Note: the PDK is modified. The flow below ran on IHP SG13G2 with a modified .lib file, in which the cells' delays, pin capacitances and power were randomly rescaled. The results are therefore not those of the original IHP SG13G2. The other PDK files (.lef, .gds, wire RC) are unchanged.

$ cat config.mk
export PLATFORM = ihp-sg13g2
export DESIGN_NAME = rvfi_compare
export DESIGN_NICKNAME = d
export VERILOG_FILES = /design/src/rtl/rvfi_compare_pkg.sv /design/src/rtl/rvfi_compare_fifo.sv /design/src/rtl/rvfi_compare.sv
export SDC_FILE = /design/constraint.sdc
export NUM_CORES = 2
export LEC_CHECK = 0
export BUFFER_PORTS_ARGS = -buffer_cell sg13g2_buf_2
export CAP_MARGIN = 20
export CORE_UTILIZATION = 60
export DETAILED_ROUTE_END_ITERATION = 8
export GPL_TIMING_DRIVEN = 1
export LIB_FILES = /design/modified/sg13g2_stdcell_typ_1p20V_25C.lib
export PLACE_DENSITY = 0.81
export SYNTH_ARGS = -nofsm -noshare
export SYNTH_HDL_FRONTEND = slang
export SYNTH_SLANG_ARGS = --single-unit
export TNS_END_PERCENT = 5
$ cat constraint.sdc
create_clock -name clk_i -period 6.01 [get_ports clk_i]
set_input_delay 1.202 -clock clk_i [delete_from_list [all_inputs] [get_ports clk_i]]
set_output_delay 1.202 -clock clk_i [all_outputs]
set_load 0.1 [all_outputs]
$ cat src/rtl/rvfi_compare_pkg.sv
// Shared types for the RVFI retirement comparator: buffered entry layout,
// field indices used in mismatch_fields_o, compare-state encoding and the
// per-field comparison rule.
package rvfi_compare_pkg;

    localparam int XLEN       = 32;
    localparam int NUM_FIELDS = 6;

    localparam int FLD_ORDER    = 0;
    localparam int FLD_PC       = 1;
    localparam int FLD_INSN     = 2;
    localparam int FLD_TRAP     = 3;
    localparam int FLD_RD_ADDR  = 4;
    localparam int FLD_RD_WDATA = 5;

    typedef struct packed {
        logic [63:0]     order;
        logic [XLEN-1:0] pc;
        logic [31:0]     insn;
        logic            trap;
        logic [4:0]      rd_addr;
        logic [XLEN-1:0] rd_wdata;
    } rvfi_cmp_entry_t;

    typedef enum logic {
        CMP_RUN    = 1'b0,
        CMP_HALTED = 1'b1
    } cmp_state_e;

    // Returns one bit per differing field. Writeback fields are meaningless
    // when both sides trapped, and rd_wdata is meaningless for x0.
    function automatic logic [NUM_FIELDS-1:0] cmp_fields(input rvfi_cmp_entry_t r,
                                                         input rvfi_cmp_entry_t d);
        logic [NUM_FIELDS-1:0] f;
        logic                  both_trap;
        logic                  both_x0;
        f         = '0;
        both_trap = r.trap && d.trap;
        both_x0   = (r.rd_addr == 5'd0) && (d.rd_addr == 5'd0);
        f[FLD_ORDER] = (r.order != d.order);
        f[FLD_PC]    = (r.pc    != d.pc);
        f[FLD_INSN]  = (r.insn  != d.insn);
        f[FLD_TRAP]  = (r.trap  != d.trap);
        if (!both_trap) begin
            f[FLD_RD_ADDR] = (r.rd_addr != d.rd_addr);
            if (!both_x0)
                f[FLD_RD_WDATA] = (r.rd_wdata != d.rd_wdata);
        end
        return f;
    endfunction

endpackage

$ cat src/rtl/rvfi_compare_fifo.sv
// Per-stream retirement FIFO. Registered storage (no fall-through), extra
// pointer MSB distinguishes full from empty. A push into a full FIFO is
// accepted only if the head leaves in the same cycle; otherwise it is
// dropped and overflow_o pulses.
module rvfi_compare_fifo
    import rvfi_compare_pkg::*;
#(
    parameter int DEPTH = 8
) (
    input  logic            clk_i,
    input  logic            rst_ni,
    input  logic            push_i,
    input  rvfi_cmp_entry_t data_i,
    input  logic            pop_i,
    output logic            full_o,
    output logic            empty_o,
    output rvfi_cmp_entry_t head_o,
    output logic            overflow_o
);

    localparam int AW = $clog2(DEPTH);

    rvfi_cmp_entry_t mem [DEPTH];
    logic [AW:0]     wptr;
    logic [AW:0]     rptr;
    logic            do_push;
    logic            do_pop;

    assign empty_o    = (wptr == rptr);
    assign full_o     = (wptr[AW] != rptr[AW]) && (wptr[AW-1:0] == rptr[AW-1:0]);
    assign do_pop     = pop_i && !empty_o;
    assign do_push    = push_i && (!full_o || do_pop);
    assign overflow_o = push_i && full_o && !do_pop;
    assign head_o     = mem[rptr[AW-1:0]];

    // Pointer update; reset discards everything buffered.
    always_ff @(posedge clk_i) begin
        if (!rst_ni) begin
            wptr <= '0;
            rptr <= '0;
        end else begin
            if (do_push) wptr <= wptr + 1'b1;
            if (do_pop)  rptr <= rptr + 1'b1;
        end
    end

    // Entry storage, no reset needed since pointers gate visibility.
    always_ff @(posedge clk_i) begin
        if (do_push) mem[wptr[AW-1:0]] <= data_i;
    end

endmodule

$ cat src/rtl/rvfi_compare.sv
// Pairs reference-model and DUT RVFI retirements in order and compares them.
// Reports the first mismatch (sticky), per-stream overflow and a saturating
// match count. XLEN must equal rvfi_compare_pkg::XLEN.
// Optional retirement-stall watchdog: define RVFI_COMPARE_TIMEOUT_EN.
module rvfi_compare #(
    parameter int XLEN             = 32,
    parameter int DEPTH            = 8,
    parameter int STOP_ON_MISMATCH = 1,
    parameter int TIMEOUT          = 1000
) (
    input  logic            clk_i,
    input  logic            rst_ni,
    input  logic            ref_valid_i,
    input  logic [63:0]     ref_order_i,
    input  logic [XLEN-1:0] ref_pc_i,
    input  logic [31:0]     ref_insn_i,
    input  logic            ref_trap_i,
    input  logic [4:0]      ref_rd_addr_i,
    input  logic [XLEN-1:0] ref_rd_wdata_i,
    input  logic            dut_valid_i,
    input  logic [63:0]     dut_order_i,
    input  logic [XLEN-1:0] dut_pc_i,
    input  logic [31:0]     dut_insn_i,
    input  logic            dut_trap_i,
    input  logic [4:0]      dut_rd_addr_i,
    input  logic [XLEN-1:0] dut_rd_wdata_i,
    output logic            mismatch_o,
    output logic [5:0]      mismatch_fields_o,
    output logic [63:0]     mismatch_order_o,
    output logic [1:0]      overflow_o,
    output logic [31:0]     match_count_o,
    output logic            halted_o,
    output logic            timeout_o
);

    import rvfi_compare_pkg::*;

    rvfi_cmp_entry_t       ref_in, dut_in, ref_head, dut_head;
    logic                  ref_full, ref_empty, ref_ovf;
    logic                  dut_full, dut_empty, dut_ovf;
    logic                  pop;
    logic [NUM_FIELDS-1:0] diff;
    cmp_state_e            state;

    assign ref_in = '{order: ref_order_i, pc: ref_pc_i, insn: ref_insn_i, trap: ref_trap_i,
                      rd_addr: ref_rd_addr_i, rd_wdata: ref_rd_wdata_i};
    assign dut_in = '{order: dut_order_i, pc: dut_pc_i, insn: dut_insn_i, trap: dut_trap_i,
                      rd_addr: dut_rd_addr_i, rd_wdata: dut_rd_wdata_i};

    rvfi_compare_fifo #(.DEPTH(DEPTH)) u_ref_fifo (
        .clk_i(clk_i), .rst_ni(rst_ni), .push_i(ref_valid_i), .data_i(ref_in),
        .pop_i(pop), .full_o(ref_full), .empty_o(ref_empty), .head_o(ref_head),
        .overflow_o(ref_ovf)
    );

    rvfi_compare_fifo #(.DEPTH(DEPTH)) u_dut_fifo (
        .clk_i(clk_i), .rst_ni(rst_ni), .push_i(dut_valid_i), .data_i(dut_in),
        .pop_i(pop), .full_o(dut_full), .empty_o(dut_empty), .head_o(dut_head),
        .overflow_o(dut_ovf)
    );

    // Both heads leave together; nothing moves while halted.
    assign pop      = (state == CMP_RUN) && !ref_empty && !dut_empty;
    assign diff     = cmp_fields(ref_head, dut_head);
    assign halted_o = (state == CMP_HALTED);

    // Registered compare result: match counting, first-mismatch capture, halt.
    always_ff @(posedge clk_i) begin
        if (!rst_ni) begin
            state             <= CMP_RUN;
            mismatch_o        <= 1'b0;
            mismatch_fields_o <= '0;
            mismatch_order_o  <= '0;
            match_count_o     <= '0;
        end else if (pop) begin
            if (diff == '0) begin
                if (match_count_o != '1) match_count_o <= match_count_o + 1'b1;
            end else if (!mismatch_o) begin
                mismatch_o        <= 1'b1;
                mismatch_fields_o <= diff;
                mismatch_order_o  <= dut_head.order;
                if (STOP_ON_MISMATCH != 0) state <= CMP_HALTED;
            end
        end
    end

    // Sticky per-stream overflow flags; full flags are informational only.
    always_ff @(posedge clk_i) begin
        if (!rst_ni) overflow_o <= 2'b00;
        else         overflow_o <= overflow_o | {dut_ovf && !dut_full ? 1'b0 : dut_ovf,
                                                 ref_ovf && !ref_full ? 1'b0 : ref_ovf};
    end

`ifdef RVFI_COMPARE_TIMEOUT_EN
    logic [31:0] to_cnt;

    // Counts cycles where one stream is ahead and the other has nothing.
    always_ff @(posedge clk_i) begin
        if (!rst_ni) begin
            to_cnt    <= '0;
            timeout_o <= 1'b0;
        end else if (state == CMP_RUN) begin
            if (pop || (ref_empty && dut_empty)) begin
                to_cnt <= '0;
            end else if ((ref_empty != dut_empty) && (to_cnt != 32'(TIMEOUT))) begin
                to_cnt <= to_cnt + 1'b1;
                if (to_cnt + 32'd1 == 32'(TIMEOUT)) timeout_o <= 1'b1;
            end
        end
    end
`else
    assign timeout_o = 1'b0;
`endif

endmodule

$ cat ihp-sg13g2_excerpts/config.mk
# From ihp-sg13g2/config.mk (excerpt)
# The design's config.mk overrides what is set with ?=.
export DONT_USE_CELLS += \
sg13g2_lgcp_1 \
sg13g2_sighold \
sg13g2_slgcp_1 \
sg13g2_dfrbp_2
export IO_PLACER_V ?= Metal2
export IO_PLACER_H ?= Metal3
export CORE_MARGIN ?= 17.5
export PLACE_DENSITY ?= 0.65
export MIN_ROUTING_LAYER    ?= Metal2
export MAX_ROUTING_LAYER    ?= Metal5
$ cat ihp-sg13g2_excerpts/tech.lef
# From ihp-sg13g2/lef/sg13g2_tech.lef (excerpt)
LAYER Metal2
  TYPE ROUTING ;
  DIRECTION VERTICAL ;
  PITCH 0.48 ;
  WIDTH 0.20 ;
END Metal2
LAYER Metal3
  TYPE ROUTING ;
  DIRECTION HORIZONTAL ;
  PITCH 0.42 ;
  WIDTH 0.20 ;
END Metal3
LAYER Metal4
  TYPE ROUTING ;
  DIRECTION VERTICAL ;
  PITCH 0.48 ;
  WIDTH 0.20 ;
END Metal4
LAYER Metal5
  TYPE ROUTING ;
  DIRECTION HORIZONTAL ;
  PITCH 0.42 ;
  WIDTH 0.20 ;
END Metal5
# From ihp-sg13g2/lef/sg13g2_stdcell.lef (excerpt)
SITE CoreSite
  CLASS CORE ;
  SIZE 0.48 BY 3.78 ;
END CoreSite
$ cat ihp-sg13g2_excerpts/setRC.tcl
# From ihp-sg13g2/setRC.tcl (excerpt)
# kohm/um and pF/um, for estimates until the routed wires are extracted.
set_layer_rc -layer Metal2 -resistance 2.53519E-03 -capacitance 1.69121E-04
set_layer_rc -layer Metal3 -resistance 1.54329E-03 -capacitance 1.82832E-04
set_layer_rc -layer Metal4 -resistance 6.31424E-04 -capacitance 1.66454E-04
set_layer_rc -layer Metal5 -resistance 6.84051E-04 -capacitance 8.57431E-05
set_wire_rc -signal -resistance 2.07259E-03 -capacitance 1.73072E-04
set_wire_rc -clock -resistance 2.48603E-03 -capacitance 1.44812E-04
$ cat ihp-sg13g2_excerpts/modified/cells.lib
/* modified .lib (not the original values) */
/* Excerpt of the modified library that the flow read. Cells: for some kinds of gate, the type with
   the most total area after synthesis. Some cells of the worst setup path after layout are
   included. Delay tables are given for some arcs of that path, cut to the rows and columns near its
   slews and loads. Of an arc's conditions, only those that set its delay on the path are kept. The
   other tables are samples, cut to their first index points. Other cells, attributes and tables are
   omitted. */
/* /design/modified/sg13g2_stdcell_typ_1p20V_25C.lib (modified) */
library (sg13g2_stdcell_typ_1p20V_25C) {
  delay_model : table_lookup;
  capacitive_load_unit (1,pf);
  leakage_power_unit : "1pW";
  time_unit : "1ns";
  voltage_unit : "1V";
  input_threshold_pct_fall : 50;
  input_threshold_pct_rise : 50;
  nom_voltage : 1.2;
  output_threshold_pct_fall : 50;
  output_threshold_pct_rise : 50;
  slew_lower_threshold_pct_fall : 20;
  slew_lower_threshold_pct_rise : 20;
  slew_upper_threshold_pct_fall : 80;
  slew_upper_threshold_pct_rise : 80;
  power_lut_template (POWER_7x7ds1) {
    variable_1 : input_transition_time;
    variable_2 : total_output_net_capacitance;
  }
  lu_table_template (TIMING_DELAY_7x7ds1) {
    variable_1 : input_net_transition;
    variable_2 : total_output_net_capacitance;
  }
  power_lut_template (passive_POWER_7x1ds1) {
    variable_1 : input_transition_time;
  }
  cell (sg13g2_a21oi_1) {
    area : 9.072;
    cell_leakage_power : 85.8578;
    pin (Y) {
      direction : "output";
      function : "!((A1*A2)+B1)";
      max_capacitance : 0.3;
      timing () {
        related_pin : "A2";
        timing_sense : negative_unate;
        timing_type : combinational;
        cell_fall (TIMING_DELAY_7x7ds1) {
          index_1 ("0.0186, 0.0966");
          index_2 ("0.001, 0.0234, 0.039");
          values ( \
            "0.0730231, 0.230866, 0.337763", \
            "0.121117, 0.293224, 0.401007" \
          );
        }
      }
    }
    pin (A1) {
      direction : "input";
      capacitance : 0.00403865;
    }
    pin (A2) {
      direction : "input";
      capacitance : 0.00408632;
    }
    pin (B1) {
      direction : "input";
      capacitance : 0.00385691;
    }
  }
  cell (sg13g2_and2_1) {
    area : 9.072;
    cell_leakage_power : 141.738;
    pin (X) {
      direction : "output";
      function : "(A*B)";
      max_capacitance : 0.3;
      timing () {
        related_pin : "A";
        timing_sense : positive_unate;
        timing_type : combinational;
        cell_rise (TIMING_DELAY_7x7ds1) {
          index_1 ("0.0186, 0.0966, 0.174");
          index_2 ("0.001, 0.0234");
          values ( \
            "0.0735902, 0.149941", \
            "0.109321, 0.186752", \
            "0.132768, 0.211116" \
          );
        }
      }
    }
    pin (A) {
      direction : "input";
      capacitance : 0.00363586;
    }
    pin (B) {
      direction : "input";
      capacitance : 0.00362665;
    }
  }
  cell (sg13g2_buf_8) {
    area : 23.5872;
    cell_leakage_power : 505.664;
    pin (X) {
      direction : "output";
      function : "A";
      max_capacitance : 2.4;
      timing () {
        related_pin : "A";
        timing_sense : positive_unate;
        timing_type : combinational;
        cell_fall (TIMING_DELAY_7x7ds1) {
          index_1 ("0.0966, 0.174, 0.3294");
          index_2 ("0.001, 0.1872, 0.312");
          values ( \
            "0.185366, 0.308859, 0.375049", \
            "0.231133, 0.35863, 0.424847", \
            "0.297247, 0.433786, 0.500114" \
          );
        }
      }
      internal_power () {
        related_pin : "A";
        rise_power (POWER_7x7ds1) {
          index_1 ("0.0186, 0.0966, 0.174");
          index_2 ("0.001, 0.1872, 0.312");
          values ( \
            "0.0298939, 0.0333128, 0.0334857", \
            "0.029305, 0.0316708, 0.0324888", \
            "0.029673, 0.0311756, 0.0313624" \
          );
        }
      }
    }
    pin (A) {
      direction : "input";
      capacitance : 0.0113925;
    }
  }
  cell (sg13g2_dfrbpq_1) {
    area : 48.9888;
    cell_leakage_power : 336.941;
    pin (Q) {
      direction : "output";
      function : "IQ";
      max_capacitance : 0.3;
    }
    pin (CLK) {
      direction : "input";
      capacitance : 0.00290816;
      internal_power () {
        rise_power (passive_POWER_7x1ds1) {
          index_1 ("0.0186, 0.0966, 0.174");
          values ( \
            "0.00541293, 0.00522364, 0.00523658" \
          );
        }
      }
    }
    pin (D) {
      direction : "input";
      capacitance : 0.0014906;
    }
    pin (RESET_B) {
      direction : "input";
      capacitance : 0.00534099;
    }
    ff (IQ,IQN) {
      clear : "RESET_B'";
      clocked_on : "CLK";
      next_state : "D";
    }
  }
  cell (sg13g2_dfrbpq_2) {
    area : 50.8032;
    pin (Q) {
      direction : "output";
      function : "IQ";
      max_capacitance : 0.6;
      timing () {
        related_pin : "CLK";
        timing_sense : non_unate;
        timing_type : rising_edge;
        cell_rise (TIMING_DELAY_7x7ds1) {
          index_1 ("0.0186, 0.0966, 0.174");
          index_2 ("0.001, 0.0468");
          values ( \
            "0.288064, 0.411501", \
            "0.352648, 0.47607", \
            "0.39683, 0.520224" \
          );
        }
      }
    }
    pin (CLK) {
      direction : "input";
      capacitance : 0.00291801;
    }
    pin (D) {
      direction : "input";
      capacitance : 0.00149444;
    }
    pin (RESET_B) {
      direction : "input";
      capacitance : 0.00538726;
    }
    ff (IQ,IQN) {
      clear : "RESET_B'";
      clocked_on : "CLK";
      next_state : "D";
    }
  }
  cell (sg13g2_inv_1) {
    area : 5.4432;
    cell_leakage_power : 37.8019;
    pin (Y) {
      direction : "output";
      function : "!(A)";
      max_capacitance : 0.3;
      timing () {
        related_pin : "A";
        timing_sense : negative_unate;
        timing_type : combinational;
        cell_rise (TIMING_DELAY_7x7ds1) {
          index_1 ("0.0186, 0.0966");
          index_2 ("0.001, 0.0234");
          values ( \
            "0.0370165, 0.152814", \
            "0.0717001, 0.229282" \
          );
        }
      }
    }
    pin (A) {
      direction : "input";
      capacitance : 0.00387106;
    }
  }
  cell (sg13g2_mux2_1) {
    area : 18.144;
    cell_leakage_power : 155.194;
    pin (X) {
      direction : "output";
      function : "(!S*A0)+(S*A1)";
      max_capacitance : 0.3;
      internal_power () {
        related_pin : "S";
        rise_power (POWER_7x7ds1) {
          index_1 ("0.0186, 0.0966, 0.174");
          index_2 ("0.001, 0.0234, 0.039");
          values ( \
            "0.00753372, 0.00784962, 0.00787244", \
            "0.00745791, 0.00775779, 0.00780626", \
            "0.00743201, 0.00767313, 0.00772425" \
          );
        }
      }
    }
    pin (A0) {
      direction : "input";
      capacitance : 0.00286397;
    }
    pin (A1) {
      direction : "input";
      capacitance : 0.00297115;
    }
    pin (S) {
      direction : "input";
      capacitance : 0.00520182;
    }
  }
  cell (sg13g2_mux4_1) {
    area : 38.1024;
    pin (X) {
      direction : "output";
      function : "(A0*(!S0*!S1))+(A1*(S0*!S1))+(A2*(!S0*S1))+(A3*(S0*S1))";
      max_capacitance : 0.3;
      timing () {
        related_pin : "S0";
        timing_sense : negative_unate;
        timing_type : combinational;
        when : "(A2 * !A3 * S1)";
        cell_fall (TIMING_DELAY_7x7ds1) {
          index_1 ("0.0186, 0.0966, 0.174, 0.3294");
          index_2 ("0.001, 0.0234");
          values ( \
            "0.270821, 0.383333", \
            "0.325855, 0.438171", \
            "0.360962, 0.473156", \
            "0.412619, 0.524547" \
          );
        }
      }
    }
    pin (A0) {
      direction : "input";
      capacitance : 0.00286587;
    }
    pin (A1) {
      direction : "input";
      capacitance : 0.00284253;
    }
    pin (A2) {
      direction : "input";
      capacitance : 0.00286448;
    }
    pin (A3) {
      direction : "input";
      capacitance : 0.00292809;
    }
    pin (S0) {
      direction : "input";
      capacitance : 0.00849624;
    }
    pin (S1) {
      direction : "input";
      capacitance : 0.00516859;
    }
  }
  cell (sg13g2_nand3_1) {
    area : 9.072;
    cell_leakage_power : 65.3886;
    pin (Y) {
      direction : "output";
      function : "!(A*B*C)";
      max_capacitance : 0.3;
    }
    pin (A) {
      direction : "input";
      capacitance : 0.00385889;
    }
    pin (B) {
      direction : "input";
      capacitance : 0.00403272;
    }
    pin (C) {
      direction : "input";
      capacitance : 0.00399209;
    }
  }
  cell (sg13g2_nand4_1) {
    area : 10.8864;
    pin (Y) {
      direction : "output";
      function : "!(A*B*C*D)";
      max_capacitance : 0.3;
      timing () {
        related_pin : "B";
        timing_sense : negative_unate;
        timing_type : combinational;
        cell_fall (TIMING_DELAY_7x7ds1) {
          index_1 ("0.0966, 0.174, 0.3294");
          index_2 ("0.001, 0.0234");
          values ( \
            "0.103902, 0.300911", \
            "0.123624, 0.333407", \
            "0.15212, 0.392506" \
          );
        }
      }
    }
    pin (A) {
      direction : "input";
      capacitance : 0.00384718;
    }
    pin (B) {
      direction : "input";
      capacitance : 0.00403386;
    }
    pin (C) {
      direction : "input";
      capacitance : 0.00405895;
    }
    pin (D) {
      direction : "input";
      capacitance : 0.00401912;
    }
  }
  cell (sg13g2_nor2_2) {
    area : 10.8864;
    pin (Y) {
      direction : "output";
      function : "!(A+B)";
      max_capacitance : 0.3;
      timing () {
        related_pin : "A";
        timing_sense : negative_unate;
        timing_type : combinational;
        cell_rise (TIMING_DELAY_7x7ds1) {
          index_1 ("0.0186, 0.0966, 0.174");
          index_2 ("0.001, 0.0234");
          values ( \
            "0.0724861, 0.195414", \
            "0.11542, 0.251892", \
            "0.137246, 0.295743" \
          );
        }
      }
    }
    pin (A) {
      direction : "input";
      capacitance : 0.00783448;
    }
    pin (B) {
      direction : "input";
      capacitance : 0.00756583;
    }
  }
  cell (sg13g2_nor4_2) {
    area : 21.7728;
    cell_leakage_power : 205.521;
    pin (Y) {
      direction : "output";
      function : "!(A+B+C+D)";
      max_capacitance : 0.6;
    }
    pin (A) {
      direction : "input";
      capacitance : 0.00777449;
    }
    pin (B) {
      direction : "input";
      capacitance : 0.00771817;
    }
    pin (C) {
      direction : "input";
      capacitance : 0.00765728;
    }
    pin (D) {
      direction : "input";
      capacitance : 0.00747086;
    }
  }
  cell (sg13g2_o21ai_1) {
    area : 9.072;
    cell_leakage_power : 88.648;
    pin (Y) {
      direction : "output";
      function : "!((A1+A2)*B1)";
      max_capacitance : 0.3;
      timing () {
        related_pin : "A1";
        timing_sense : negative_unate;
        timing_type : combinational;
        cell_rise (TIMING_DELAY_7x7ds1) {
          index_1 ("0.0186, 0.0966");
          index_2 ("0.001, 0.0234");
          values ( \
            "0.0815466, 0.272825", \
            "0.116325, 0.312359" \
          );
        }
      }
    }
    pin (A1) {
      direction : "input";
      capacitance : 0.0034727;
    }
    pin (A2) {
      direction : "input";
      capacitance : 0.00344082;
    }
    pin (B1) {
      direction : "input";
      capacitance : 0.00330592;
    }
  }
  cell (sg13g2_or3_1) {
    area : 12.7008;
    cell_leakage_power : 71.9346;
    pin (X) {
      direction : "output";
      function : "(A+B+C)";
      max_capacitance : 0.3;
      timing () {
        related_pin : "A";
        timing_sense : positive_unate;
        timing_type : combinational;
        cell_rise (TIMING_DELAY_7x7ds1) {
          index_1 ("0.0186, 0.0966, 0.174");
          index_2 ("0.001, 0.0234, 0.039");
          values ( \
            "0.0865056, 0.177144, 0.235715", \
            "0.141292, 0.232459, 0.290977", \
            "0.17854, 0.27117, 0.329637" \
          );
        }
      }
    }
    pin (A) {
      direction : "input";
      capacitance : 0.00280177;
    }
    pin (B) {
      direction : "input";
      capacitance : 0.00272984;
    }
    pin (C) {
      direction : "input";
      capacitance : 0.00259533;
    }
  }
  cell (sg13g2_tiehi) {
    area : 7.2576;
    cell_leakage_power : 45.8722;
    pin (L_HI) {
      direction : "output";
      function : "1";
    }
  }
  cell (sg13g2_xor2_1) {
    area : 14.5152;
    cell_leakage_power : 140.461;
    pin (X) {
      direction : "output";
      function : "(A^B)";
      max_capacitance : 0.3;
      timing () {
        related_pin : "A";
        timing_sense : non_unate;
        timing_type : combinational;
        cell_fall (TIMING_DELAY_7x7ds1) {
          index_1 ("0.0966, 0.174, 0.3294");
          index_2 ("0.001, 0.0234, 0.039");
          values ( \
            "0.115821, 0.27865, 0.380579", \
            "0.145879, 0.329697, 0.435788", \
            "0.187702, 0.413966, 0.532337" \
          );
        }
      }
    }
    pin (A) {
      direction : "input";
      capacitance : 0.00626234;
    }
    pin (B) {
      direction : "input";
      capacitance : 0.00559781;
    }
  }
}
# results with the modified .lib
* Cells and area after synthesis, for the excerpt's cell types
Instances and area:
- dfrbpq_1 | number 2784, total area 136384.8 um^2
- mux2_1 | number 2993, total area 54305.0 um^2
- mux4_1 | number 664, total area 25300.0 um^2
- buf_8 | number 129, total area 3042.7 um^2
- xor2_1 | number 169, total area 2453.1 um^2
- a21oi_1 | number 84, total area 762.0 um^2
- o21ai_1 | number 73, total area 662.3 um^2
- nor4_2 | number 28, total area 609.6 um^2
- inv_1 | number 81, total area 440.9 um^2
- nand3_1 | number 27, total area 244.9 um^2
- and2_1 | number 24, total area 217.7 um^2
- nand4_1 | number 17, total area 185.1 um^2
- nor2_2 | number 5, total area 54.4 um^2
- or3_1 | number 3, total area 38.1 um^2
- tiehi | number 1, total area 7.3 um^2
- other types (29) | number 938, total area 10469.1 um^2
- all cells | number 8020, total area 235177.1 um^2

* Cell delays on the worst setup path of the routed design
Extracted parasitics: loads include the wires, and delays are computed at the effective capacitance, not at the whole load.
Launch: path kind reg2reg, launch clock arrival 1.0748 ns
Arcs:
- dfrbpq_2 | pins CLK to Q, edges rise to rise, wire delay to the input 0.0000 ns, input slew 0.0492 ns, output load 0.0131 pF, cell delay 0.3460 ns, arrival at the output 1.4208 ns
- buf_8 | pins A to X, edges rise to rise, wire delay to the input 0.0001 ns, input slew 0.0691 ns, output load 0.0714 pF, cell delay 0.1989 ns, arrival at the output 1.6198 ns
- buf_8 | pins A to X, edges rise to rise, wire delay to the input 0.0002 ns, input slew 0.0898 ns, output load 0.0882 pF, cell delay 0.2299 ns, arrival at the output 1.8499 ns
- buf_8 | pins A to X, edges rise to rise, wire delay to the input 0.0027 ns, input slew 0.1058 ns, output load 0.1212 pF, cell delay 0.2641 ns, arrival at the output 2.1166 ns
- buf_8 | pins A to X, edges rise to rise, wire delay to the input 0.0006 ns, input slew 0.1368 ns, output load 0.0466 pF, cell delay 0.2307 ns, arrival at the output 2.3480 ns
- buf_8 | pins A to X, edges rise to rise, wire delay to the input 0.0002 ns, input slew 0.0738 ns, output load 0.0894 pF, cell delay 0.2169 ns, arrival at the output 2.5651 ns
- mux4_1 | pins S0 to X, edges rise to fall, wire delay to the input 0.0007 ns, input slew 0.1061 ns, output load 0.0067 pF, cell delay 0.3588 ns, arrival at the output 2.9245 ns
- mux2_1 | pins A1 to X, edges fall to fall, wire delay to the input 0.0001 ns, input slew 0.0757 ns, output load 0.0525 pF, cell delay 0.3651 ns, arrival at the output 3.2897 ns
- xor2_1 | pins A to X, edges fall to fall, wire delay to the input 0.0028 ns, input slew 0.2422 ns, output load 0.0203 pF, cell delay 0.3385 ns, arrival at the output 3.6310 ns
- nor4_2 | pins C to Y, edges fall to rise, wire delay to the input 0.0007 ns, input slew 0.2698 ns, output load 0.0052 pF, cell delay 0.3180 ns, arrival at the output 3.9496 ns
- nand4_1 | pins B to Y, edges rise to fall, wire delay to the input 0.0000 ns, input slew 0.2477 ns, output load 0.0227 pF, cell delay 0.3544 ns, arrival at the output 4.3040 ns
- nor4_2 | pins A to Y, edges fall to rise, wire delay to the input 0.0004 ns, input slew 0.3162 ns, output load 0.0248 pF, cell delay 0.5960 ns, arrival at the output 4.9004 ns
- buf_8 | pins A to X, edges rise to rise, wire delay to the input 0.0006 ns, input slew 0.4972 ns, output load 0.0445 pF, cell delay 0.3698 ns, arrival at the output 5.2708 ns
- nand4_1 | pins B to Y, edges rise to fall, wire delay to the input 0.0030 ns, input slew 0.0983 ns, output load 0.0098 pF, cell delay 0.1814 ns, arrival at the output 5.4552 ns
- buf_1 | pins A to X, edges fall to fall, wire delay to the input 0.0000 ns, input slew 0.2007 ns, output load 0.0149 pF, cell delay 0.2707 ns, arrival at the output 5.7260 ns
- buf_8 | pins A to X, edges fall to fall, wire delay to the input 0.0003 ns, input slew 0.1076 ns, output load 0.0720 pF, cell delay 0.2366 ns, arrival at the output 5.9628 ns
- nor2_2 | pins A to Y, edges fall to rise, wire delay to the input 0.0052 ns, input slew 0.0817 ns, output load 0.0200 pF, cell delay 0.2206 ns, arrival at the output 6.1886 ns
- buf_8 | pins A to X, edges rise to rise, wire delay to the input 0.0001 ns, input slew 0.2455 ns, output load 0.0373 pF, cell delay 0.2770 ns, arrival at the output 6.4658 ns
- a21oi_1 | pins A2 to Y, edges rise to fall, wire delay to the input 0.0010 ns, input slew 0.0755 ns, output load 0.0096 pF, cell delay 0.1723 ns, arrival at the output 6.6391 ns
- nor3_1 | pins B to Y, edges fall to rise, wire delay to the input 0.0002 ns, input slew 0.1314 ns, output load 0.0077 pF, cell delay 0.3052 ns, arrival at the output 6.9444 ns
End of the path: arrival 6.9445 ns, required time 6.7777 ns, setup slack -0.1668 ns

# results with the modified .lib
==> summary.txt <==
Detailed routing
  • Routed vias/inst: 6.23
  • Metal2 wire length: 254000 um
  • # DRC: 0
  • DR iter-0 viols: 3500
  • Post-Route WL: 464000 um
  • DRT antenna net count: 0
  • Wirelength per Cell: 39.1 um
  • Detail Route Metal3 WL: 200000 um
  • DR vias: 73800
  • First-pass iteration count of the detailed router: 5
  • WL Metal4: 9780 um

GRT
  • Metal4 Usage GRT: 0.253%
  • Metal2 usage: 32.8%
  • Largest net degree at the start of global routing: 17
  • First-pass GRT wire length: 674000 um
  • GR Util Metal3: 20.9%
  • Antenna violations before repair: 40
  • GRT Resource Usage Total: 13.2%
  • Global route overflow: 0
  • Most Crowded Layer GR: Metal2
  • Vias in the first global route: 80600

Critical path
  • Setup Crit Path Kind: flip-flop to flip-flop
  • Data arrival, critical path: 6.94 ns
  • Crit path required time: 6.78 ns
  • CP Capture Type: flip-flop
  • Max incr delay on CP: 0.60 ns
  • CP cell instances: buf_8 > buf_8 > buf_8 > buf_8 > buf_8 > mux4_1 > mux2_1 > xor2_1 > nor4_2 > nand4_1 > nor4_2 > buf_8 > nand4_1 > buf_1 > buf_8 > nor2_2 > buf_8 > a21oi_1 > nor3_1
  • Critical path fanouts, max: 8
  • Max stage delay cell, worst path: nor4_2
  • Delay-heaviest family, CP: buffers and inverters
  • Most used cell along the critical path: buf_8
  • Type of origin of the critical path: flip-flop
  • Worst path bufs/invs: 9

Die
  • Vert. Die Dim: 661 um
  • Rows: 165
  • N_taps: 0
  • IO Pins: 443
  • Core ar.: 390000 um^2
  • Die Wd: 661 um
  • Initial Util: 60.3%
  • Full die area: 437000 um^2

Synth
  • Yosys warns: 1
  • Commonest cells in the netlist: mux2_1 (2993), dfrbpq_1 (2784), mux4_1 (664)
  • Cell taking the most area after synthesis: dfrbpq_1
  • Count leader, synth: mux2_1
  • Top FF cell, synth: dfrbpq_1
  • FF+latch count, synth: 2784
  • Yosys cell types: 44
  • Synth area leaders: dfrbpq_1 (58%), mux2_1 (23%), mux4_1 (11%)
  • Post-synthesis cell count: 8020
  • Sequential fraction of the synthesis area: 58.0%
  • Mapped Avg Cell Area: 29.3 um^2
  • Synth Cell Area: 235000 um^2
  • Synth top area share: 58.0%

Timing
  • Tmin final: 6.18 ns
  • Total negative slack: -0.869 ns
  • Final Cycle Share: 103%
  • Max-fanout violation count: 1
  • Clock Skew: 0.0224 ns
  • RSZ-0062 raised after global routing: yes
  • Worst hold slack: 0.538 ns
  • Slew HR: 54.7%
  • Hold Fails Final Rpt: 0
  • Final Worst Setup Slack: -0.167 ns
  • F_max: 162 MHz
  • Final setup vio count: 19
  • Count of pins over their slew limit: 0
  • Worst Tran Pin Value: 1.14 ns

Layout
  • Design Area, Final: 281000 um^2
  • Layout overhead on the synthesized area: 19.5%
  • Layout Utilization: 72.0%
  • Fillers: 14600
  • NumNets Final: 12100
  • Share of layout cells above drive strength 1: 11.9%

Power
  • Clock power frac: 36.9%
  • Switch Pwr: 0.0128 W
  • Peak ir drop on the vdd network: 0.00315 V
  • Sw frac: 30.7%
  • Cell leakage power: 6890 nW
  • Int Power: 0.0290 W
  • Combinational share of power: 24.5%
  • Share of power burned in registers: 38.5%
  • Pwr Density: 149 nW/um^2

Place
  • RD Place Congestion: 0.505
  • Buffers on Ports: 441
  • Post-place instance area: 258000 um^2
  • DP Wirelength: 350000 um
  • Pre-CTS WS: -1.96 ns

CTS
  • CTS Buf Count: 429
  • Root Buffer Master: buf_16
  • Longest Clk Path Bufs: 4
  • Clock Latency Late Sink: 1.09 ns
  • CTS tree: done
  • Sink Count: 2784
  • Clock transition at path regs: 0.05 ns
  • H-tree depth: 6
  • Hold-fix buffers at CTS: 0

Status
  • Violated checks: fanout limit, setup timing
  • Status: finished, violations left

Job
  • Max-cap violations: 0

Hold path
  • Worst Hold Class: flip-flop to flip-flop
==> layout make-up <==
class                           instances  area, um^2  area share, %
Antenna cell                            4        21.8        0.00775
Sequential cell                      2784      136000           48.6
Tie cell                             2785       20200           7.19
Timing Repair Buffer                 1466       15900           5.66
Multi-Input combinational cell       4262       86800           30.9
Inverter                               83         466          0.166
Clock buffer                          465       21100           7.51
==> power groups by stage <==
stage	clock network [W]	logic [W]	registers (W)
final	0.0154	0.0102	0.0161
after global routing	0.0161	0.0108	0.0163
after CTS	0.0154	0.0102	0.0161
after detailed placement	0	0.00980	0.0163
after global placement	0	0.00963	0.0161
after floorplan	0	0.00725	0.0162
==> metrics by stage <==
step	power [W]	instances
3_5_place_dp	0.0261	11300
3_3_place_gp	0.0257	11300
2_1_floorplan	0.0235	10800
6_report	0.0418	11800
5_1_grt	0.0432	11800
4_1_cts	0.0417	11800
==> metal layers <==
metal	up-vias	part of all wire [%]
Metal5	-	0.082
Metal4	57	2.1
Metal3	1183	43
Metal2	35400	55
Metal1	37200	-
==> layout by cell type, fill, tap and decap left out, types with 2 or more instances in the layout <==
cell / instances
nor4_2: 32
buf_4: 74
buf_1: 604
mux2_2: 16
buf_8: 137
nor2b_1: 6
buf_16: 501
nand3b_1: 5
tiehi: 2784
mux2_1: 2986
dfrbpq_1: 2778
inv_1: 81
and2_1: 24
a21oi_2: 8
a21oi_1: 80
nor3_1: 7
nand3_1: 27
xnor2_1: 26
antennanp: 4
nand2_1: 20
nor2_1: 48
and4_1: 3
nand2b_1: 2
a21o_1: 6
nor3_2: 9
mux4_1: 664
nand2_2: 2
xor2_1: 169
or3_1: 3
o21ai_1: 73
nor4_1: 12
buf_2: 615
or4_1: 2
dfrbpq_2: 6
nand4_1: 17
and3_1: 4
nor2_2: 6
==> cells by family (layout without fill, tap and decap cells) <==
kind of cell	count (synthesis)	after routing	share of synthesized area [%]
and+or+nand+nor	234	234	1.09
AOI/OAI and AO/OA	167	167	0.663
other	2	2789	0.00617
DFF	2784	2784	58.0
xor gates and xnor gates	195	195	1.20
buffers and inverters	972	2014	5.12
muxes	3666	3666	33.9
==> flip-flops by register name, summed over array words and instances, names as in the netlist, named ones only <==
register	cells
u_dut_fifo.mem	1328
u_ref_fifo.mem	1328
mismatch_order_o	64
match_count_o	32
mismatch_fields_o	6
u_dut_fifo.rptr	4
u_dut_fifo.wptr	4
u_ref_fifo.rptr	4
u_ref_fifo.wptr	4
overflow_o	2
halted_o	1
mismatch_o	1
==> path summary, 6_finish.rpt <==
check,start,endpoint,slack (ns),cells after the start
setup / recovery,flip-flop,match_count_o[29],-0.17,19
hold / removal,u_ref_fifo.mem[2][120],u_ref_fifo.mem[2][120],0.54,1
setup reg to reg,flip-flop,match_count_o[29],-0.17,19
hold reg to reg,u_ref_fifo.mem[2][120],u_ref_fifo.mem[2][120],0.54,1
==> repair_timing <==
action,CTS,global route
pin swaps,17,2
gates resized for setup,176,35
setup endpoints to repair,104,100
setup buffers,34,8
Power figures use the tool's default switching activity.
